`src/rtl/snn_pkg.sv`:
```
// -----------------------------------------------------------------------------
// snn_pkg
// Shared definitions for the spiking-neural-network datapath blocks.
//   - IDLE / ACCUM / DONE : state encoding of the serial current accumulator
//   - STATE_W              : width of that state encoding
//   - clog2()              : ceiling log2, usable in constant expressions
// -----------------------------------------------------------------------------
package snn_pkg;

   localparam int STATE_W = 2;

   localparam logic [STATE_W-1:0] IDLE  = 2'd0;
   localparam logic [STATE_W-1:0] ACCUM = 2'd1;
   localparam logic [STATE_W-1:0] DONE  = 2'd2;

   // Smallest r such that 2**r >= value (returns 0 for value <= 1).
   function automatic int clog2(input int value);
      int result;
      result = 0;
      for (int i = 0; i < 31; i++) begin
         if ((32'sd1 <<< i) < value) begin
            result = i + 1;
         end
      end
      return result;
   endfunction

endpackage : snn_pkg

```
`src/rtl/signed_saturator.sv`:
```
// -----------------------------------------------------------------------------
// signed_saturator
// Combinational clamp of a signed IN_W-bit value into the signed OUT_W-bit
// range [-2^(OUT_W-1), 2^(OUT_W-1)-1].
//
// Parameters
//   IN_W   : width of the signed input (must be greater than OUT_W)
//   OUT_W  : width of the signed, clamped output
//   SAT_EN : 1 = drive sat when clamping happens, 0 = sat tied low
//
// Ports
//   din  : in,  IN_W  - signed two's-complement value to clamp
//   dout : out, OUT_W - clamped signed value
//   sat  : out, 1     - high when din lay outside the OUT_W range
// -----------------------------------------------------------------------------
module signed_saturator #(
   parameter int IN_W   = 7,
   parameter int OUT_W  = 4,
   parameter bit SAT_EN = 1'b1
) (
   input  logic [IN_W-1:0]  din,
   output logic [OUT_W-1:0] dout,
   output logic             sat
);

   localparam int TOP_W = IN_W - OUT_W + 1;

   logic [TOP_W-1:0] top_bits_s;
   logic             sign_s;
   logic             fits_s;

   // The value fits when every bit from the output sign bit upward is a copy
   // of the input sign bit; otherwise the sign decides which rail to use.
   always_comb begin
      top_bits_s = din[IN_W-1:OUT_W-1];
      sign_s     = din[IN_W-1];
      fits_s     = (&top_bits_s) | ~(|top_bits_s);
      if (fits_s) begin
         dout = din[OUT_W-1:0];
      end else if (sign_s) begin
         dout = {1'b1, {(OUT_W-1){1'b0}}};
      end else begin
         dout = {1'b0, {(OUT_W-1){1'b1}}};
      end
   end

   generate
      if (SAT_EN) begin : g_sat
         assign sat = ~fits_s;
      end else begin : g_no_sat
         assign sat = 1'b0;
      end
   endgenerate

endmodule : signed_saturator

```
`src/rtl/serial_input_current_accumulator.sv`:
```
// -----------------------------------------------------------------------------
// serial_input_current_accumulator
// Serially sums the weights of the active synapses (one synapse per clock)
// and publishes the result, clamped to NBITS signed, as the neuron input
// current. A request snapshots spikes and weights, so the inputs are free to
// change once start has been accepted. Latency is fixed at M+1 clocks after
// the start edge, independent of the spike pattern.
//
// Optional feature macro: SNN_ICC_SAT_FLAG_EN
//   defined   : sat_flag is registered with each result (1 = value clamped)
//   undefined : sat_flag is tied low (the clamp itself is always present)
//
// Parameters
//   M     : number of synapses (>= 2)
//   NBITS : width of each signed weight and of input_current
//
// Ports
//   clk           : in,  1       - clock, rising edge
//   reset         : in,  1       - asynchronous active-high reset
//   start         : in,  1       - request one computation (honoured in IDLE)
//   input_spikes  : in,  M       - bit i high = synapse i spiked
//   weights       : in,  M*NBITS - weight i at [i*NBITS +: NBITS], signed
//   busy          : out, 1       - computation in progress (ACCUM or DONE)
//   done          : out, 1       - one-cycle pulse, new input_current valid
//   input_current : out, NBITS   - registered, saturated signed sum
//   sat_flag      : out, 1       - last result was clamped
// -----------------------------------------------------------------------------
module serial_input_current_accumulator
   import snn_pkg::*;
#(
   parameter int M     = 4,
   parameter int NBITS = 4
) (
   input  logic               clk,
   input  logic               reset,
   input  logic               start,
   input  logic [M-1:0]       input_spikes,
   input  logic [M*NBITS-1:0] weights,
   output logic               busy,
   output logic               done,
   output logic [NBITS-1:0]   input_current,
   output logic               sat_flag
);

   // One guard bit above clog2(M) growth keeps the worst-case sum in range.
   localparam int ACC_W = NBITS + clog2(M) + 1;
   localparam int IDX_W = clog2(M);
   localparam logic [IDX_W-1:0] LAST_IDX = IDX_W'(M - 1);

   logic [STATE_W-1:0] state_r;
   logic [STATE_W-1:0] next_state_s;

   logic               load_s;
   logic               accum_en_s;
   logic               finish_s;

   logic [M-1:0]       spikes_r;
   logic [NBITS-1:0]   weight_r [M];
   logic [IDX_W-1:0]   index_r;
   logic [ACC_W-1:0]   acc_r;

   logic [NBITS-1:0]   weight_sel_s;
   logic               spike_sel_s;
   logic [ACC_W-1:0]   addend_s;

   logic [NBITS-1:0]   clamped_s;

   logic               busy_r;
   logic               done_r;
   logic [NBITS-1:0]   current_r;

   // -------------------------------------------------------------------------
   // Control FSM
   // -------------------------------------------------------------------------

   // State register.
   always_ff @(posedge clk or posedge reset) begin
      if (reset) begin
         state_r <= IDLE;
      end else begin
         state_r <= next_state_s;
      end
   end

   // Next-state decode; DONE always returns to IDLE so a start seen there is
   // only acted on one cycle later.
   always_comb begin
      next_state_s = state_r;
      case (state_r)
         IDLE: begin
            if (start) begin
               next_state_s = ACCUM;
            end else begin
               next_state_s = IDLE;
            end
         end
         ACCUM: begin
            if (index_r == LAST_IDX) begin
               next_state_s = DONE;
            end else begin
               next_state_s = ACCUM;
            end
         end
         DONE: begin
            next_state_s = IDLE;
         end
         default: begin
            next_state_s = IDLE;
         end
      endcase
   end

   // Per-state datapath controls.
   always_comb begin
      load_s     = 1'b0;
      accum_en_s = 1'b0;
      finish_s   = 1'b0;
      case (state_r)
         IDLE: begin
            load_s = start;
         end
         ACCUM: begin
            accum_en_s = 1'b1;
         end
         DONE: begin
            finish_s = 1'b1;
         end
         default: begin
            load_s     = 1'b0;
            accum_en_s = 1'b0;
            finish_s   = 1'b0;
         end
      endcase
   end

   // -------------------------------------------------------------------------
   // Snapshot and serial accumulation
   // -------------------------------------------------------------------------

   // Capture spikes and weights when a request is accepted; the accumulation
   // only ever reads these copies.
   always_ff @(posedge clk or posedge reset) begin
      if (reset) begin
         spikes_r <= {M{1'b0}};
         for (int i = 0; i < M; i++) begin
            weight_r[i] <= {NBITS{1'b0}};
         end
      end else if (load_s) begin
         spikes_r <= input_spikes;
         for (int i = 0; i < M; i++) begin
            weight_r[i] <= weights[i*NBITS +: NBITS];
         end
      end else begin
         spikes_r <= spikes_r;
         for (int i = 0; i < M; i++) begin
            weight_r[i] <= weight_r[i];
         end
      end
   end

   // Select the current synapse and sign-extend its weight, or contribute
   // zero when that synapse did not spike.
   always_comb begin
      weight_sel_s = weight_r[index_r];
      spike_sel_s  = spikes_r[index_r];
      if (spike_sel_s) begin
         addend_s = {{(ACC_W-NBITS){weight_sel_s[NBITS-1]}}, weight_sel_s};
      end else begin
         addend_s = {ACC_W{1'b0}};
      end
   end

   // Synapse index and running sum.
   always_ff @(posedge clk or posedge reset) begin
      if (reset) begin
         index_r <= {IDX_W{1'b0}};
         acc_r   <= {ACC_W{1'b0}};
      end else if (load_s) begin
         index_r <= {IDX_W{1'b0}};
         acc_r   <= {ACC_W{1'b0}};
      end else if (accum_en_s) begin
         index_r <= index_r + IDX_W'(1);
         acc_r   <= acc_r + addend_s;
      end else begin
         index_r <= index_r;
         acc_r   <= acc_r;
      end
   end

   // -------------------------------------------------------------------------
   // Clamp and result registers
   // -------------------------------------------------------------------------

`ifdef SNN_ICC_SAT_FLAG_EN
   logic sat_s;
   logic sat_flag_r;

   signed_saturator #(
      .IN_W   (ACC_W),
      .OUT_W  (NBITS),
      .SAT_EN (1'b1)
   ) u_saturator (
      .din  (acc_r),
      .dout (clamped_s),
      .sat  (sat_s)
   );

   // Clamp indication, refreshed only together with input_current.
   always_ff @(posedge clk or posedge reset) begin
      if (reset) begin
         sat_flag_r <= 1'b0;
      end else if (finish_s) begin
         sat_flag_r <= sat_s;
      end else begin
         sat_flag_r <= sat_flag_r;
      end
   end

   assign sat_flag = sat_flag_r;
`else
   logic sat_unused_s;

   signed_saturator #(
      .IN_W   (ACC_W),
      .OUT_W  (NBITS),
      .SAT_EN (1'b0)
   ) u_saturator (
      .din  (acc_r),
      .dout (clamped_s),
      .sat  (sat_unused_s)
   );

   assign sat_flag = 1'b0;
`endif

   // Result and status registers; done follows the DONE state by one edge so
   // it coincides with the new input_current value.
   always_ff @(posedge clk or posedge reset) begin
      if (reset) begin
         busy_r    <= 1'b0;
         done_r    <= 1'b0;
         current_r <= {NBITS{1'b0}};
      end else begin
         busy_r <= (next_state_s != IDLE);
         done_r <= finish_s;
         if (finish_s) begin
            current_r <= clamped_s;
         end else begin
            current_r <= current_r;
         end
      end
   end

   assign busy          = busy_r;
   assign done          = done_r;
   assign input_current = current_r;

endmodule : serial_input_current_accumulator

```
`config.mk`:
```
export PLATFORM = asap7
export DESIGN_NAME = serial_input_current_accumulator
export DESIGN_NICKNAME = d
export VERILOG_FILES = /design/src/rtl/snn_pkg.sv /design/src/rtl/signed_saturator.sv /design/src/rtl/serial_input_current_accumulator.sv
export SDC_FILE = /design/constraint.sdc
export NUM_CORES = 1
export LEC_CHECK = 0
export BUFFER_PORTS_ARGS = -buffer_cell BUFx4_ASAP7_75t_R
export CELL_PAD_IN_SITES_DETAIL_PLACEMENT = 0
export CELL_PAD_IN_SITES_GLOBAL_PLACEMENT = 2
export CORE_MARGIN = 0.5
export CORE_UTILIZATION = 35
export CORNER = BC
export DETAILED_ROUTE_END_ITERATION = 8
export PLACE_DENSITY = 0.81
export SLEW_MARGIN = 20
export SYNTH_ARGS = -nofsm -noshare
export SYNTH_HDL_FRONTEND = slang
export SYNTH_HIERARCHICAL = 1
export SYNTH_MINIMUM_KEEP_SIZE = 0
export SYNTH_SLANG_ARGS = --single-unit
```
`constraint.sdc`:
```
# times in ps, capacitances in fF
create_clock -name clk -period 310 [get_ports clk]
set_input_delay 62 -clock clk [delete_from_list [all_inputs] [get_ports clk]]
set_output_delay 62 -clock clk [all_outputs]
set_load 1 [all_outputs]
```
After elaboration in Yosys (flattened, before gate mapping)
Index checks and enable logic that the tools add are counted.
- register bits after elaboration: 37
- latch bits: 0
- bits in writable memories: 0
- ROM bits: 0
- input bits: 23
- output and inout bits: 7
- word-level logic and storage cells: 44
- memories kept: 0
- $add $sub $neg: 2
- multipliers: 0
- div/mod/pow operators: 0
- $lt $le $gt $ge: 2
- eq/ne operators: 3
- shift-type cells: 0
- multiplexer cells: 18
- bitwise gates (word level): 3
- reductions and logical operators: 5
- operators by type and width (cell ; number):
    7-bit two-way mux ; 3
    4-bit two-way mux ; 4
    4-bit binary-select mux with 2-bit select ; 1
    7-bit adder ; 1
    2-bit two-way mux ; 3
    1-bit two-way mux ; 5
    2-bit equality test (second input constant) ; 2
    2-bit case mux with 2 select lines ; 1
    4-bit AND reduction ; 1
    2-bit nonzero test ; 2
    4-bit OR reduction ; 1
    3-bit >= comparator (second input constant) ; 1
    2-bit by 3-bit < comparator with 1-bit output (second input constant) ; 1
    2-bit NOT with 3-bit output ; 1
    2-bit by 1-bit adder with 2-bit output (second input constant) ; 1
    1-bit binary-select mux with 2-bit select ; 1
    2-bit by 1-bit equality test with 1-bit output (second input constant) ; 1
    2-bit zero test ; 1
    1-bit NOT ; 1
    1-bit bitwise OR ; 1

Depth between registers and ports, before layout
Gate-level depths: netlist of run 1.
- depth after elaboration: 8
- mapped depth: 12
- depth with buffers taken out: 11

Hierarchy
The synthesis of run 1 kept the hierarchy.
- modules (own cells, without submodules) (module ; instances ; cells an instance ; area an instance (µm²) ; sequential area each (µm²)):
    serial_input_current_accumulator ; 1 ; 214 ; 31.741 ; 14.026
    signed_saturator ; 1 ; 14 ; 1.239 ; 0.000

Least setup slack after synthesis of run 1
Ideal clock, no wire load.
- path type: reg-to-reg
- from: reg index_r[1]
- to: reg acc_r[4]
- setup time: 14.7 ps
- data arrival time: 276.4 ps
- required time: 295.3 ps
- path slack: 19.0 ps
- stages on the path, launching flop included: 13
- buffers on the path: 1
- clock period less this slack: 291.0 ps
- path through: DFFASRHQNx1 > INVx3 > BUFx6f > AO211x2 > AO22x2 > NOR2x1 > FAx1 > AND2x2 > OA211x2 > AOI211x1 > AND3x1 > OA21x2 > AO21x2
- longest elaborated chain between the ends: 8
- elaborated cells between the ends (all ways): 10
- those cells by class: add/sub (1); mux (8); bitwise (1)
- ends and longest elaborated chain (what ; RTL line ; source):
    from (decl) ; serial_input_current_accumulator.sv:59 ; logic [IDX_W-1:0] index_r;
    from (signal assigned) ; serial_input_current_accumulator.sv:176 ; index_r <= {IDX_W{1'b0}};
    from (signal assigned) ; serial_input_current_accumulator.sv:179 ; index_r <= {IDX_W{1'b0}};
    from (signal assigned) ; serial_input_current_accumulator.sv:182 ; index_r <= index_r + IDX_W'(1);
    2-bit NOT with 3-bit output (not written as such) ; serial_input_current_accumulator.sv:164 ; weight_sel_s = weight_r[index_r];
    4-bit binary-select mux with 2-bit select ; serial_input_current_accumulator.sv:164 ;
    4-bit two-way mux (not written as such) (2 in a row) ; serial_input_current_accumulator.sv:164 ;
    7-bit two-way mux * ; serial_input_current_accumulator.sv:166 ; if (spike_sel_s) begin
    7-bit adder * ; serial_input_current_accumulator.sv:183 ; acc_r <= acc_r + addend_s;
    7-bit two-way mux * ; serial_input_current_accumulator.sv:181 ; end else if (accum_en_s) begin
    7-bit two-way mux * ; serial_input_current_accumulator.sv:178 ; end else if (load_s) begin
    to (signal assigned) ; serial_input_current_accumulator.sv:177 ; acc_r <= {ACC_W{1'b0}};
    to (signal assigned) ; serial_input_current_accumulator.sv:180 ; acc_r <= {ACC_W{1'b0}};
    to (signal assigned) ; serial_input_current_accumulator.sv:183 ;
    to (decl) ; serial_input_current_accumulator.sv:60 ; logic [ACC_W-1:0] acc_r;
Every way passes the cells marked *; elsewhere a longest branch is shown, timed or not. The select of a mux whose other input is x is not followed.
A chain may end at the register's enable or synchronous reset.

Worst setup path after layout of run 1
Ends and elaborated chain as after synthesis.

==> results by group, run 1 <==
Outcome
  – Outcome: finished, final reports clean

Clock network
  – # hold bufs at CTS: 0
  – Later-pin clock latency in the skew report: 39 ps
  – # H-tree levels: 2
  – CTS root buf: BUFx2
  – CTS tree: done
  – Clock tree sinks: 37
  – CTS buffer count: 5
  – Clock transition at the registers of the reported paths: 27 ps
  – CTS Buffer Depth: 2

STA
  – Max_slew headroom: 72.59%
  – Setup violators final: 0
  – Max-slew violations: 0
  – Clock skew: 4.534 ps
  – Count of final hold-check violations: 0
  – Fin crit share: 95.72%
  – RSZ-0062 raised after global routing: false
  – TNS Setup: 0 ps
  – Tmin final: 296.7 ps
  – Fmax: 3370 MHz
  – Slew @ Worst Pin: 87.70 ps

Detailed routing
  – DRT Pass-1 Iters: 2
  – DR vias/cell: 6.030
  – Wire per inst: 1.547 um
  – Via count: 2195
  – Detailed-route DRC error count: 0
  – M4 Routed Length: 27 um
  – Routed M3 length: 281 um
  – Final WL: 563 um
  – Final ANT Viol Nets: 0
  – Wl on M2: 243 um
  – DRT iter0 DRCs: 42

Placed design
  – Hpwl dp: 424.3 um
  – Placed Cells: 356
  – GP Congestion: 0.5320
  – IO buf count: 28

Die
  – Core area: 90.83 um^2
  – Die area: 114.4 um^2
  – Rows: 35
  – Boundary pin count: 30
  – Starting Density: 36.23%
  – Die height: 10.70 um
  – Die Wd: 10.70 um

Finish
  – Fraction of layout cells with a size suffix above 1: 39.80%
  – Antenna Cells: 0
  – Number of fill cells: 469
  – Area grow syn2layout: 20.87%
  – Finished Layout Cells: 364
  – Final net count: 318
  – Most frequent cells in the layout: DFFASRHQNx1 (37), TIEHIx1 (37), BUFx4 (28)

GRT
  – Vias in the first global route: 2153
  – All-Layer GR Usage: 6.583%
  – Global route overflow: 0
  – Largest net degree at the start of global routing: 38
  – Global-route wire length before repair: 970 um

Synthesis
  – Yosys synthesis warning count: 33
  – Avg Cell Area, Syn: 0.1450 um^2
  – Cell Area, Synth: 32.91 um^2
  – Synth Instances: 227

Power and ir drop
  – Maximum vdd drop: 5.557 mV
  – Tot Pwr: 1.312 mW
  – Pwr dens: 33000 nW/um^2
  – Lkg Pwr: 19.88 nW
  – Sw Ratio: 40.44%
  – Seq pwr share: 29.7%
  – Pint: 0.7817 mW
  – Clock power frac: 7.6%
  – Switch Pwr: 0.5307 mW
  – Comb pwr share: 62.7%

Worst setup path
  – Required time of the critical path: 335 ps
  – FF-to-FF setup slack: 13 ps
  – Setup CP Type: flip-flop to flip-flop
  – Critical Path AT: 322 ps
  – Worst setup EP type: flip-flop
  – Crit start category: flip-flop
  – Worst Path Max Fanout: 11

Run
  – Max-Cap Viols: 0

Worst hold path
  – Worst hold path class: primary input to flip-flop
==> through the flow <==
stage | hold slack (ps) | setup slack [ps] | util [%] | area (um^2)
6_report | 39.28 | 13.28 | 43.79 | 39.77
5_1_grt | 37.59 | 2.636 | 43.79 | 39.77
4_1_cts | 39.10 | 2.803 | 43.63 | 39.63
3_5_place_dp | 42.37 | 8.330 | 42.94 | 39.00
3_3_place_gp | 42.03 | 13.41 | 42.94 | 39.00
2_1_floorplan | 39.80 | 18.98 | - | 34.44
==> registers in the layout, summed over array words and instances, names as in the netlist <==
signal         count
state_r            2
acc_r              7
weight_r          16
index_r            2
busy               1
spikes_r           4
done               1
input_current      4
==> area by class of cell <==
cell class                      count  area (um^2)  area share, %
Clock buffer                        6       0.5395          1.356
Clock inverter                      1      0.08748         0.2199
Inverter                           27        1.254          3.152
Tie cell                           38        1.662          4.179
Sequential cell                    37        14.03          35.26
Tap cell                           70        2.041          5.132
Multi-Input combinational cell    150        16.58          41.68
Timing Repair Buffer               35        3.587          9.018
==> worst paths after layout <==
path	from	end	cells after the start
setup reg to reg	index_r[1]$_DFFE_PP0P_	acc_r[4]$_DFFE_PP0P_	12
max in group asynchronous	reset	weight_r[2]$_DFFE_PP0P_	3
min in group asynchronous	reset	input_current[1]$_DFFE_PP0P_	3
hold / removal	weights[0]	weight_r[12]$_DFFE_PP0P_	2
hold reg to reg	acc_r[1]$_DFFE_PP0P_	acc_r[1]$_DFFE_PP0P_	1
setup / recovery	index_r[1]$_DFFE_PP0P_	acc_r[4]$_DFFE_PP0P_	12
==> routing by layer <==
metal	global-route usage [%]	part of all wire [%]
M7	0	0
M6	0	0
M5	1.460	1.8
M4	1.480	4.8
M3	13.25	50
M2	15.89	43
==> critical path: stages (launching register included) <==
cell,delay [ps]
DFFASRHQNx1,46
BUFx6f,17
INVx3,14
AO211x2,31
AO22x2,23
NOR2x1,13
FAx1,40
INVx1,17
AND4x1,17
AOI211x1,15
AND3x1,20
OA21x2,15
AO21x2,12
==> power groups by stage <==
| stage | clock network, mW | logic [mW] | registers [mW] |
|---|---|---|---|
| 6_report | 0.0993 | 0.823 | 0.390 |
| 3_3_place_gp | 0 | 0.812 | 0.401 |
| 2_1_floorplan | 0 | 0.736 | 0.384 |
| 3_5_place_dp | 0 | 0.814 | 0.400 |
| 4_1_cts | 0.102 | 0.815 | 0.395 |
| 5_1_grt | 0.106 | 0.864 | 0.397 |
==> repair_timing <==
| action | in CTS | in global routing |
|---|---|---|
| hold endpoints to repair | 0 | 0 |
| setup buffers | 0 | 1 |
| setup endpoints to repair | 0 | 1 |
| resized for setup | 0 | 0 |
No activity file was read; power rests on OpenSTA's default activity.
==> run 2, diff against run 1 <==
CORE_UTILIZATION = 25   (was 35)
PLACE_DENSITY = 0.64   (was 0.81)
==> run 2 against run 1 <==
Flip-flop and latch count unchanged. Critical path type unchanged. Clock-buffer cell count unchanged. Sequential power about the same. Clock skew down 1.4 ps. Fmax up 1.1%. Die area up 36%. Total power up 1.8%. Setup slack better by 3.2 ps. Final cell count up 4.1%.
==> results by group, run 2 (synthesized netlist as in run 1, its figures left out) <==
Clock network
  – Later-pin clock latency in the skew report: 43 ps (+4 ps)
  – CTS buffer count: 5 (unchanged)
  – Post-CTS Resized: 0 (unchanged)
  – # H-tree levels: 2 (unchanged)
  – CTS root buf: BUFx4
  – CTS tree: done
  – Post-CTS setup repair buffer count: 0 (unchanged)
  – # hold bufs at CTS: 0 (unchanged)
  – CTS Buffer Depth: 2 (unchanged)
  – Clock tree sinks: 37 (unchanged)
  – Clock transition at the registers of the reported paths: 19 ps (-9 ps)

STA
  – Max_slew headroom: 67.22% (-5.4 points)
  – Slew @ Worst Pin: 104.9 ps (+17.21 ps)
  – TNS Setup: 0 ps (unchanged)
  – Count of final hold-check violations: 0 (unchanged)
  – Fmax: 3407 MHz (+1.1%)
  – Tmin final: 293.5 ps (-3.188 ps)
  – WHS: 36.39 ps (-2.891 ps)
  – Clock skew: 3.111 ps (-1.422 ps)
  – RSZ-0062 raised after global routing: false
  – Max-slew violations: 0 (unchanged)
  – Setup violators final: 0 (unchanged)
  – Fin crit share: 94.69% (-1.0 points)

Worst setup path
  – Worst path cell trace: BUFx3 > AND2x2 > AO211x2 > AO22x2 > NOR2x1 > FAx1 > AND2x2 > OA211x2 > AOI211x1 > AND3x1 > OA21x2 > AO21x2
  – Crit start category: flip-flop
  – Worst setup EP type: flip-flop
  – Critical Path AT: 322 ps (about the same)
  – CP max stage delay: 47 ps (about the same)
  – Worst Path Max Fanout: 5 (-6)
  – Required time of the critical path: 339 ps (+4 ps)
  – Slowest stage cell, crit path: DFFASRHQNx1
  – CP startpoint: index_r[1]$_DFFE_PP0P_
  – Setup CP Type: flip-flop to flip-flop
  – Reg2Reg Launch Point: index_r[1]$_DFFE_PP0P_
  – CP most frequent cell: AND2x2

Detailed routing
  – Wire per inst: 1.620 um (+4.7%)
  – DRT iter0 DRCs: 49 (+17%)
  – Via count: 2198 (+0.14%)
  – DRT Pass-1 Iters: 2 (unchanged)
  – Final WL: 614 um (+9.1%)
  – DR vias/cell: 5.799 (-3.8%)
  – Final ANT Viol Nets: 0 (unchanged)
  – Detailed-route DRC error count: 0 (unchanged)

Power and ir drop
  – Sw Ratio: 39.96% (-0.48 points)
  – Clock power frac: 8.8% (+1.2 points)
  – Tot Pwr: 1.337 mW (+1.8%)
  – Maximum vdd drop: 4.229 mV (-24%)
  – Lkg Pwr: 19.86 nW (about the same)
  – Comb pwr share: 61.9% (-0.8 points)
  – Pwr dens: 33170 nW/um^2 (+0.52%)
  – Pint: 0.8025 mW (+2.7%)
  – Switch Pwr: 0.5341 mW (+0.65%)
  – Seq pwr share: 29.3% (-0.4 points)

Placed design
  – Placed Area: 39.44 um^2 (+1.1%)
  – IO buf count: 28 (unchanged)
  – Hpwl dp: 456.8 um (+7.7%)
  – GP Congestion: 0.5319 (about the same)

Finish
  – Sequential Area: 14.03 um^2 (unchanged)
  – Fraction of layout cells with a size suffix above 1: 40.00% (+0.20 points)
  – Number of fill cells: 648 (+38%)
  – Most frequent cells in the layout: DFFASRHQNx1 (37), TIEHIx1 (37), BUFx4 (33)
  – Max FFs per register: 16 (unchanged)
  – Largest reg by FF count: weight_r
  – Final net count: 319 (+0.31%)
  – Antenna Cells: 0 (unchanged)
  – Top Registers: weight_r: 16 flops, acc_r: 7 flops
  – Multi-input logic area: 16.58 um^2 (unchanged)
  – Finished Cell Area: 40.30 um^2 (+1.3%)
  – Area grow syn2layout: 22.46%
  – Post-Route Utilization: 31.19% (-13 points)

Outcome
  – Outcome: finished, final reports clean

Die
  – Boundary pin count: 30 (unchanged)
  – Rows: 42 (+20%)
  – Die height: 12.47 um (+17%)
  – Die area: 155.6 um^2 (+36%)
  – Starting Density: 25.47% (-11 points)
  – Core area: 129.2 um^2 (+42%)
  – Die Wd: 12.47 um (+17%)

Worst hold path
  – Worst hold path class: primary input to flip-flop
  – Min-delay src: weights[12]

GRT
  – Largest net degree at the start of global routing: 41 (+7.9%)
  – All-Layer GR Usage: 5.194% (-1.4 points)
  – Global-route wire length before repair: 996 um (+2.7%)
  – Global route overflow: 0 (unchanged)
  – Vias in the first global route: 2101 (-2.4%)

Run
  – Max-Cap Viols: 0 (unchanged)
-- run 2: cell count changes in the layout (fill, tap and decap cells not counted), sizes merged --
cell and change:
BUF +1
-- run 2: through the flow --
step	std cells	worst slack, ps
6_report	379	16.47
5_1_grt	379	6.157
4_1_cts	378	9.559
3_3_place_gp	371	15.27
2_1_floorplan	262	18.98
3_5_place_dp	371	13.05
-- run 2: cell type report --
class / instances / area share [%]
multi-input combinational: 150 / 41.14
clock inverter: 1 / 0.2171
timing repair buffer: 36 / 8.828
inverter: 27 / 3.111
clock buffer: 6 / 1.700
sequential: 37 / 34.80
tie: 38 / 4.124
tap: 84 / 6.078
-- run 2: critical path, delay by kind of cell (launching register included) --
family	cells	cell delay [ps]
buffers and inverters	1	21
AOI/OAI and AO/OA	6	106
adders and majority gates	1	32
and+or+nand+nor	4	74
DFF	1	47
-- run 2: path summary, 6_finish.rpt --
| path | end | depth (start not counted) | slack [ps] |
|---|---|---|---|
| hold reg to reg | acc_r[1]$_DFFE_PP0P_ | 1 | 42 |
| setup reg to reg | acc_r[4]$_DFFE_PP0P_ | 12 | 16 |
| max in group asynchronous | weight_r[3]$_DFFE_PP0P_ | 3 | 197 |
| setup / recovery | acc_r[4]$_DFFE_PP0P_ | 12 | 16 |
| hold / removal | weight_r[0]$_DFFE_PP0P_ | 2 | 36 |
| min in group asynchronous | state_r[1]$_DFF_PP0_ | 2 | 47 |
-- run 2: power by group through the flow --
stage	Sequential (mW)	Clock (mW)	Combinational, mW
after floorplan	0.384	0	0.736
after global placement	0.403	0	0.821
after detailed placement	0.403	0	0.822
after CTS	0.397	0.121	0.825
after global routing	0.399	0.125	0.869
final	0.392	0.117	0.827
-- run 2: per-layer routing --
layer	GRT usage (%)	wire length, um
M6	0	0
M3	10.38	309
M4	1.468	24
M5	1.462	12
M2	12.05	267
M7	0	0
==> run 3, diff against run 2 <==
ABC_AREA = 1   (was default)
PLACE_DENSITY = 0.65   (was 0.64)
==> run 3 against run 2 <==
Synthesized cell count up 22%. First-iteration DRC count shrank 84%. Non-clock buffer count down 1. Largest power group unchanged. Critical endpoint unchanged.
==> results by group, run 3 <==
Outcome
  – Outcome: finished, final reports clean

Die
  – Die Wd: 13.12 um (+5.2%)
  – Die height: 13.12 um (+5.2%)
  – Core area: 143.1 um^2 (+11%)
  – Boundary pin count: 30 (unchanged)
  – Rows: 44 (+4.8%)
  – Die area: 172.1 um^2 (+11%)
  – Starting Density: 25.66% (+0.19 points)

Placed design
  – Placed Area: 42.98 um^2 (+9.0%)
  – GP Congestion: 0.5280 (-0.73%)
  – Placed Cells: 423 (+14%)
  – Hpwl dp: 492.7 um (+7.9%)
  – IO buf count: 28 (unchanged)

Worst setup path
  – Critical Path AT: 302 ps (-20 ps)
  – Worst setup EP type: flip-flop
  – CP max stage delay: 44 ps (-3 ps)
  – WP buf/inv: 2 (+1)
  – Crit start category: flip-flop
  – Critical path's top delay family: simple AND/OR/NAND/NOR gates
  – Required time of the critical path: 340 ps (about the same)
  – Setup CP Type: flip-flop to flip-flop
  – Worst Path Max Fanout: 24 (+19)
  – Worst path cell trace: BUFx6f > INVx6 > NAND2x1 > AOI21x1 > NOR2x1 > NOR3x2 > FAx1 > NOR2x2 > AO21x1 > XOR2x2 > OAI21x1
  – Slowest stage cell, crit path: DFFASRHQNx1

Finish
  – Finished Layout Cells: 431 (+14%)
  – Antenna Cells: 0 (unchanged)
  – Multi-input logic area: 19.22 um^2 (+16%)
  – Largest reg by FF count: weight_r
  – Post-Route Utilization: 30.67% (-0.52 points)
  – Area grow syn2layout: 19.50%
  – Number of fill cells: 723 (+12%)
  – Fraction of layout cells with a size suffix above 1: 20.70% (-19 points)
  – Finished Cell Area: 43.87 um^2 (+8.9%)
  – Sequential Area: 14.03 um^2 (unchanged)
  – Most frequent cells in the layout: NOR2x1 (53), INVx1 (40), DFFASRHQNx1 (37), TIEHIx1 (37), BUFx4 (33)
  – Max FFs per register: 16 (unchanged)
  – Commonest non-fill, non-tap cell in the layout: NOR2x1
  – Final net count: 366 (+15%)
  – Top Registers: weight_r: 16 flops, acc_r: 7 flops

Synthesis
  – Yosys synthesis warning count: 33 (unchanged)
  – Cell Area, Synth: 36.71 um^2 (+12%)
  – Synth Instances: 277 (+22%)
  – Avg Cell Area, Syn: 0.1325 um^2 (-8.6%)

STA
  – Clock skew: 2.274 ps (-0.8375 ps)
  – Tmin final: 272.4 ps (-21.12 ps)
  – Setup violators final: 0 (unchanged)
  – Max_slew headroom: 69.76% (+2.5 points)
  – Max-slew violations: 0 (unchanged)
  – Slew @ Worst Pin: 96.76 ps (-8.148 ps)
  – Count of final hold-check violations: 0 (unchanged)
  – Fin crit share: 87.88% (-6.8 points)
  – TNS Setup: 0 ps (unchanged)
  – RSZ-0062 raised after global routing: false
  – Fmax: 3671 MHz (+7.8%)

Detailed routing
  – Via count: 2297 (+4.5%)
  – Final ANT Viol Nets: 0 (unchanged)
  – Detailed-route DRC error count: 0 (unchanged)
  – DRT Pass-1 Iters: 2 (unchanged)
  – DR vias/cell: 5.329 (-8.1%)
  – Wire per inst: 1.471 um (-9.2%)
  – Final WL: 634 um (+3.3%)
  – DRT iter0 DRCs: 8 (-84%)

GRT
  – Global-route wire length before repair: 1.092 mm (+9.6%)
  – All-Layer GR Usage: 4.978% (-0.22 points)
  – Largest net degree at the start of global routing: 38 (-7.3%)
  – Vias in the first global route: 2280 (+8.5%)
  – Global route overflow: 0 (unchanged)

Power and ir drop
  – Lkg Pwr: 20.80 nW (+4.7%)
  – Maximum vdd drop: 3.975 mV (-6.0%)
  – Pwr dens: 31590 nW/um^2 (-4.8%)

Clock network
  – CTS buffer count: 5 (unchanged)
  – Post-CTS setup repair buffer count: 0 (unchanged)
  – Clock tree sinks: 37 (unchanged)
  – # H-tree levels: 2 (unchanged)
  – Clock transition at the registers of the reported paths: 18 ps (about the same)
  – # hold bufs at CTS: 0 (unchanged)
  – CTS tree: done
  – CTS root buf: BUFx4
  – Later-pin clock latency in the skew report: 43 ps (about the same)
  – CTS Buffer Depth: 2 (unchanged)
  – Post-CTS Resized: 0 (unchanged)

Worst hold path
  – Worst hold path class: primary input to flip-flop

Run
  – Max-Cap Viols: 0 (unchanged)
[run 3: stage by stage]
step | power [mW] | setup slack, ps | hold WS, ps
after floorplan | 1.192 | 64.18 | 40.43
after global placement | 1.269 | 45.63 | 43.84
final | 1.386 | 37.59 | 35.05
after global routing | 1.455 | 25.50 | 31.99
after detailed placement | 1.272 | 42.37 | 44.17
after CTS | 1.404 | 38.74 | 32.95
[run 3: final timing paths]
check | start | endpoint | slack, ps | cells past startpoint
setup reg to reg | index_r[0]$_DFFE_PP0P_ | acc_r[4]$_DFFE_PP0P_ | 38 | 11
setup / recovery | index_r[0]$_DFFE_PP0P_ | acc_r[4]$_DFFE_PP0P_ | 38 | 11
hold / removal | weights[2] | weight_r[14]$_DFFE_PP0P_ | 35 | 2
min in group asynchronous | reset | input_current[0]$_DFFE_PP0P_ | 48 | 3
hold reg to reg | acc_r[2]$_DFFE_PP0P_ | acc_r[2]$_DFFE_PP0P_ | 45 | 1
max in group asynchronous | reset | spikes_r[3]$_DFFE_PP0P_ | 234 | 3
[run 3: area by class of cell]
cell class                      instances  share of cell area [%]
Inverter                               43                   4.520
Timing Repair Buffer                   35                   8.043
Tie cell                               38                   3.789
Tap cell                               88                   5.849
Clock buffer                            6                   1.695
Multi-Input combinational cell        182                   43.80
Clock inverter                          2                  0.3323
Sequential cell                        37                   31.97
[run 3: layer usage]
metal	vias to the layer above	wire, um	track usage (%)
M6	0	0	0
M5	0	13	1.236
M2	1272	290	11.59
M4	20	25	1.889
M3	58	303	9.541
M1	947	-	-
M7	-	0	0
[run 3: power breakdown]
part	switching [mW]	internal [mW]	leakage (nW)	total, mW
combinational	0.507	0.352	15.9	0.859
sequential	0.0936	0.302	4.22	0.396
clock	0.0675	0.0637	0.707	0.131
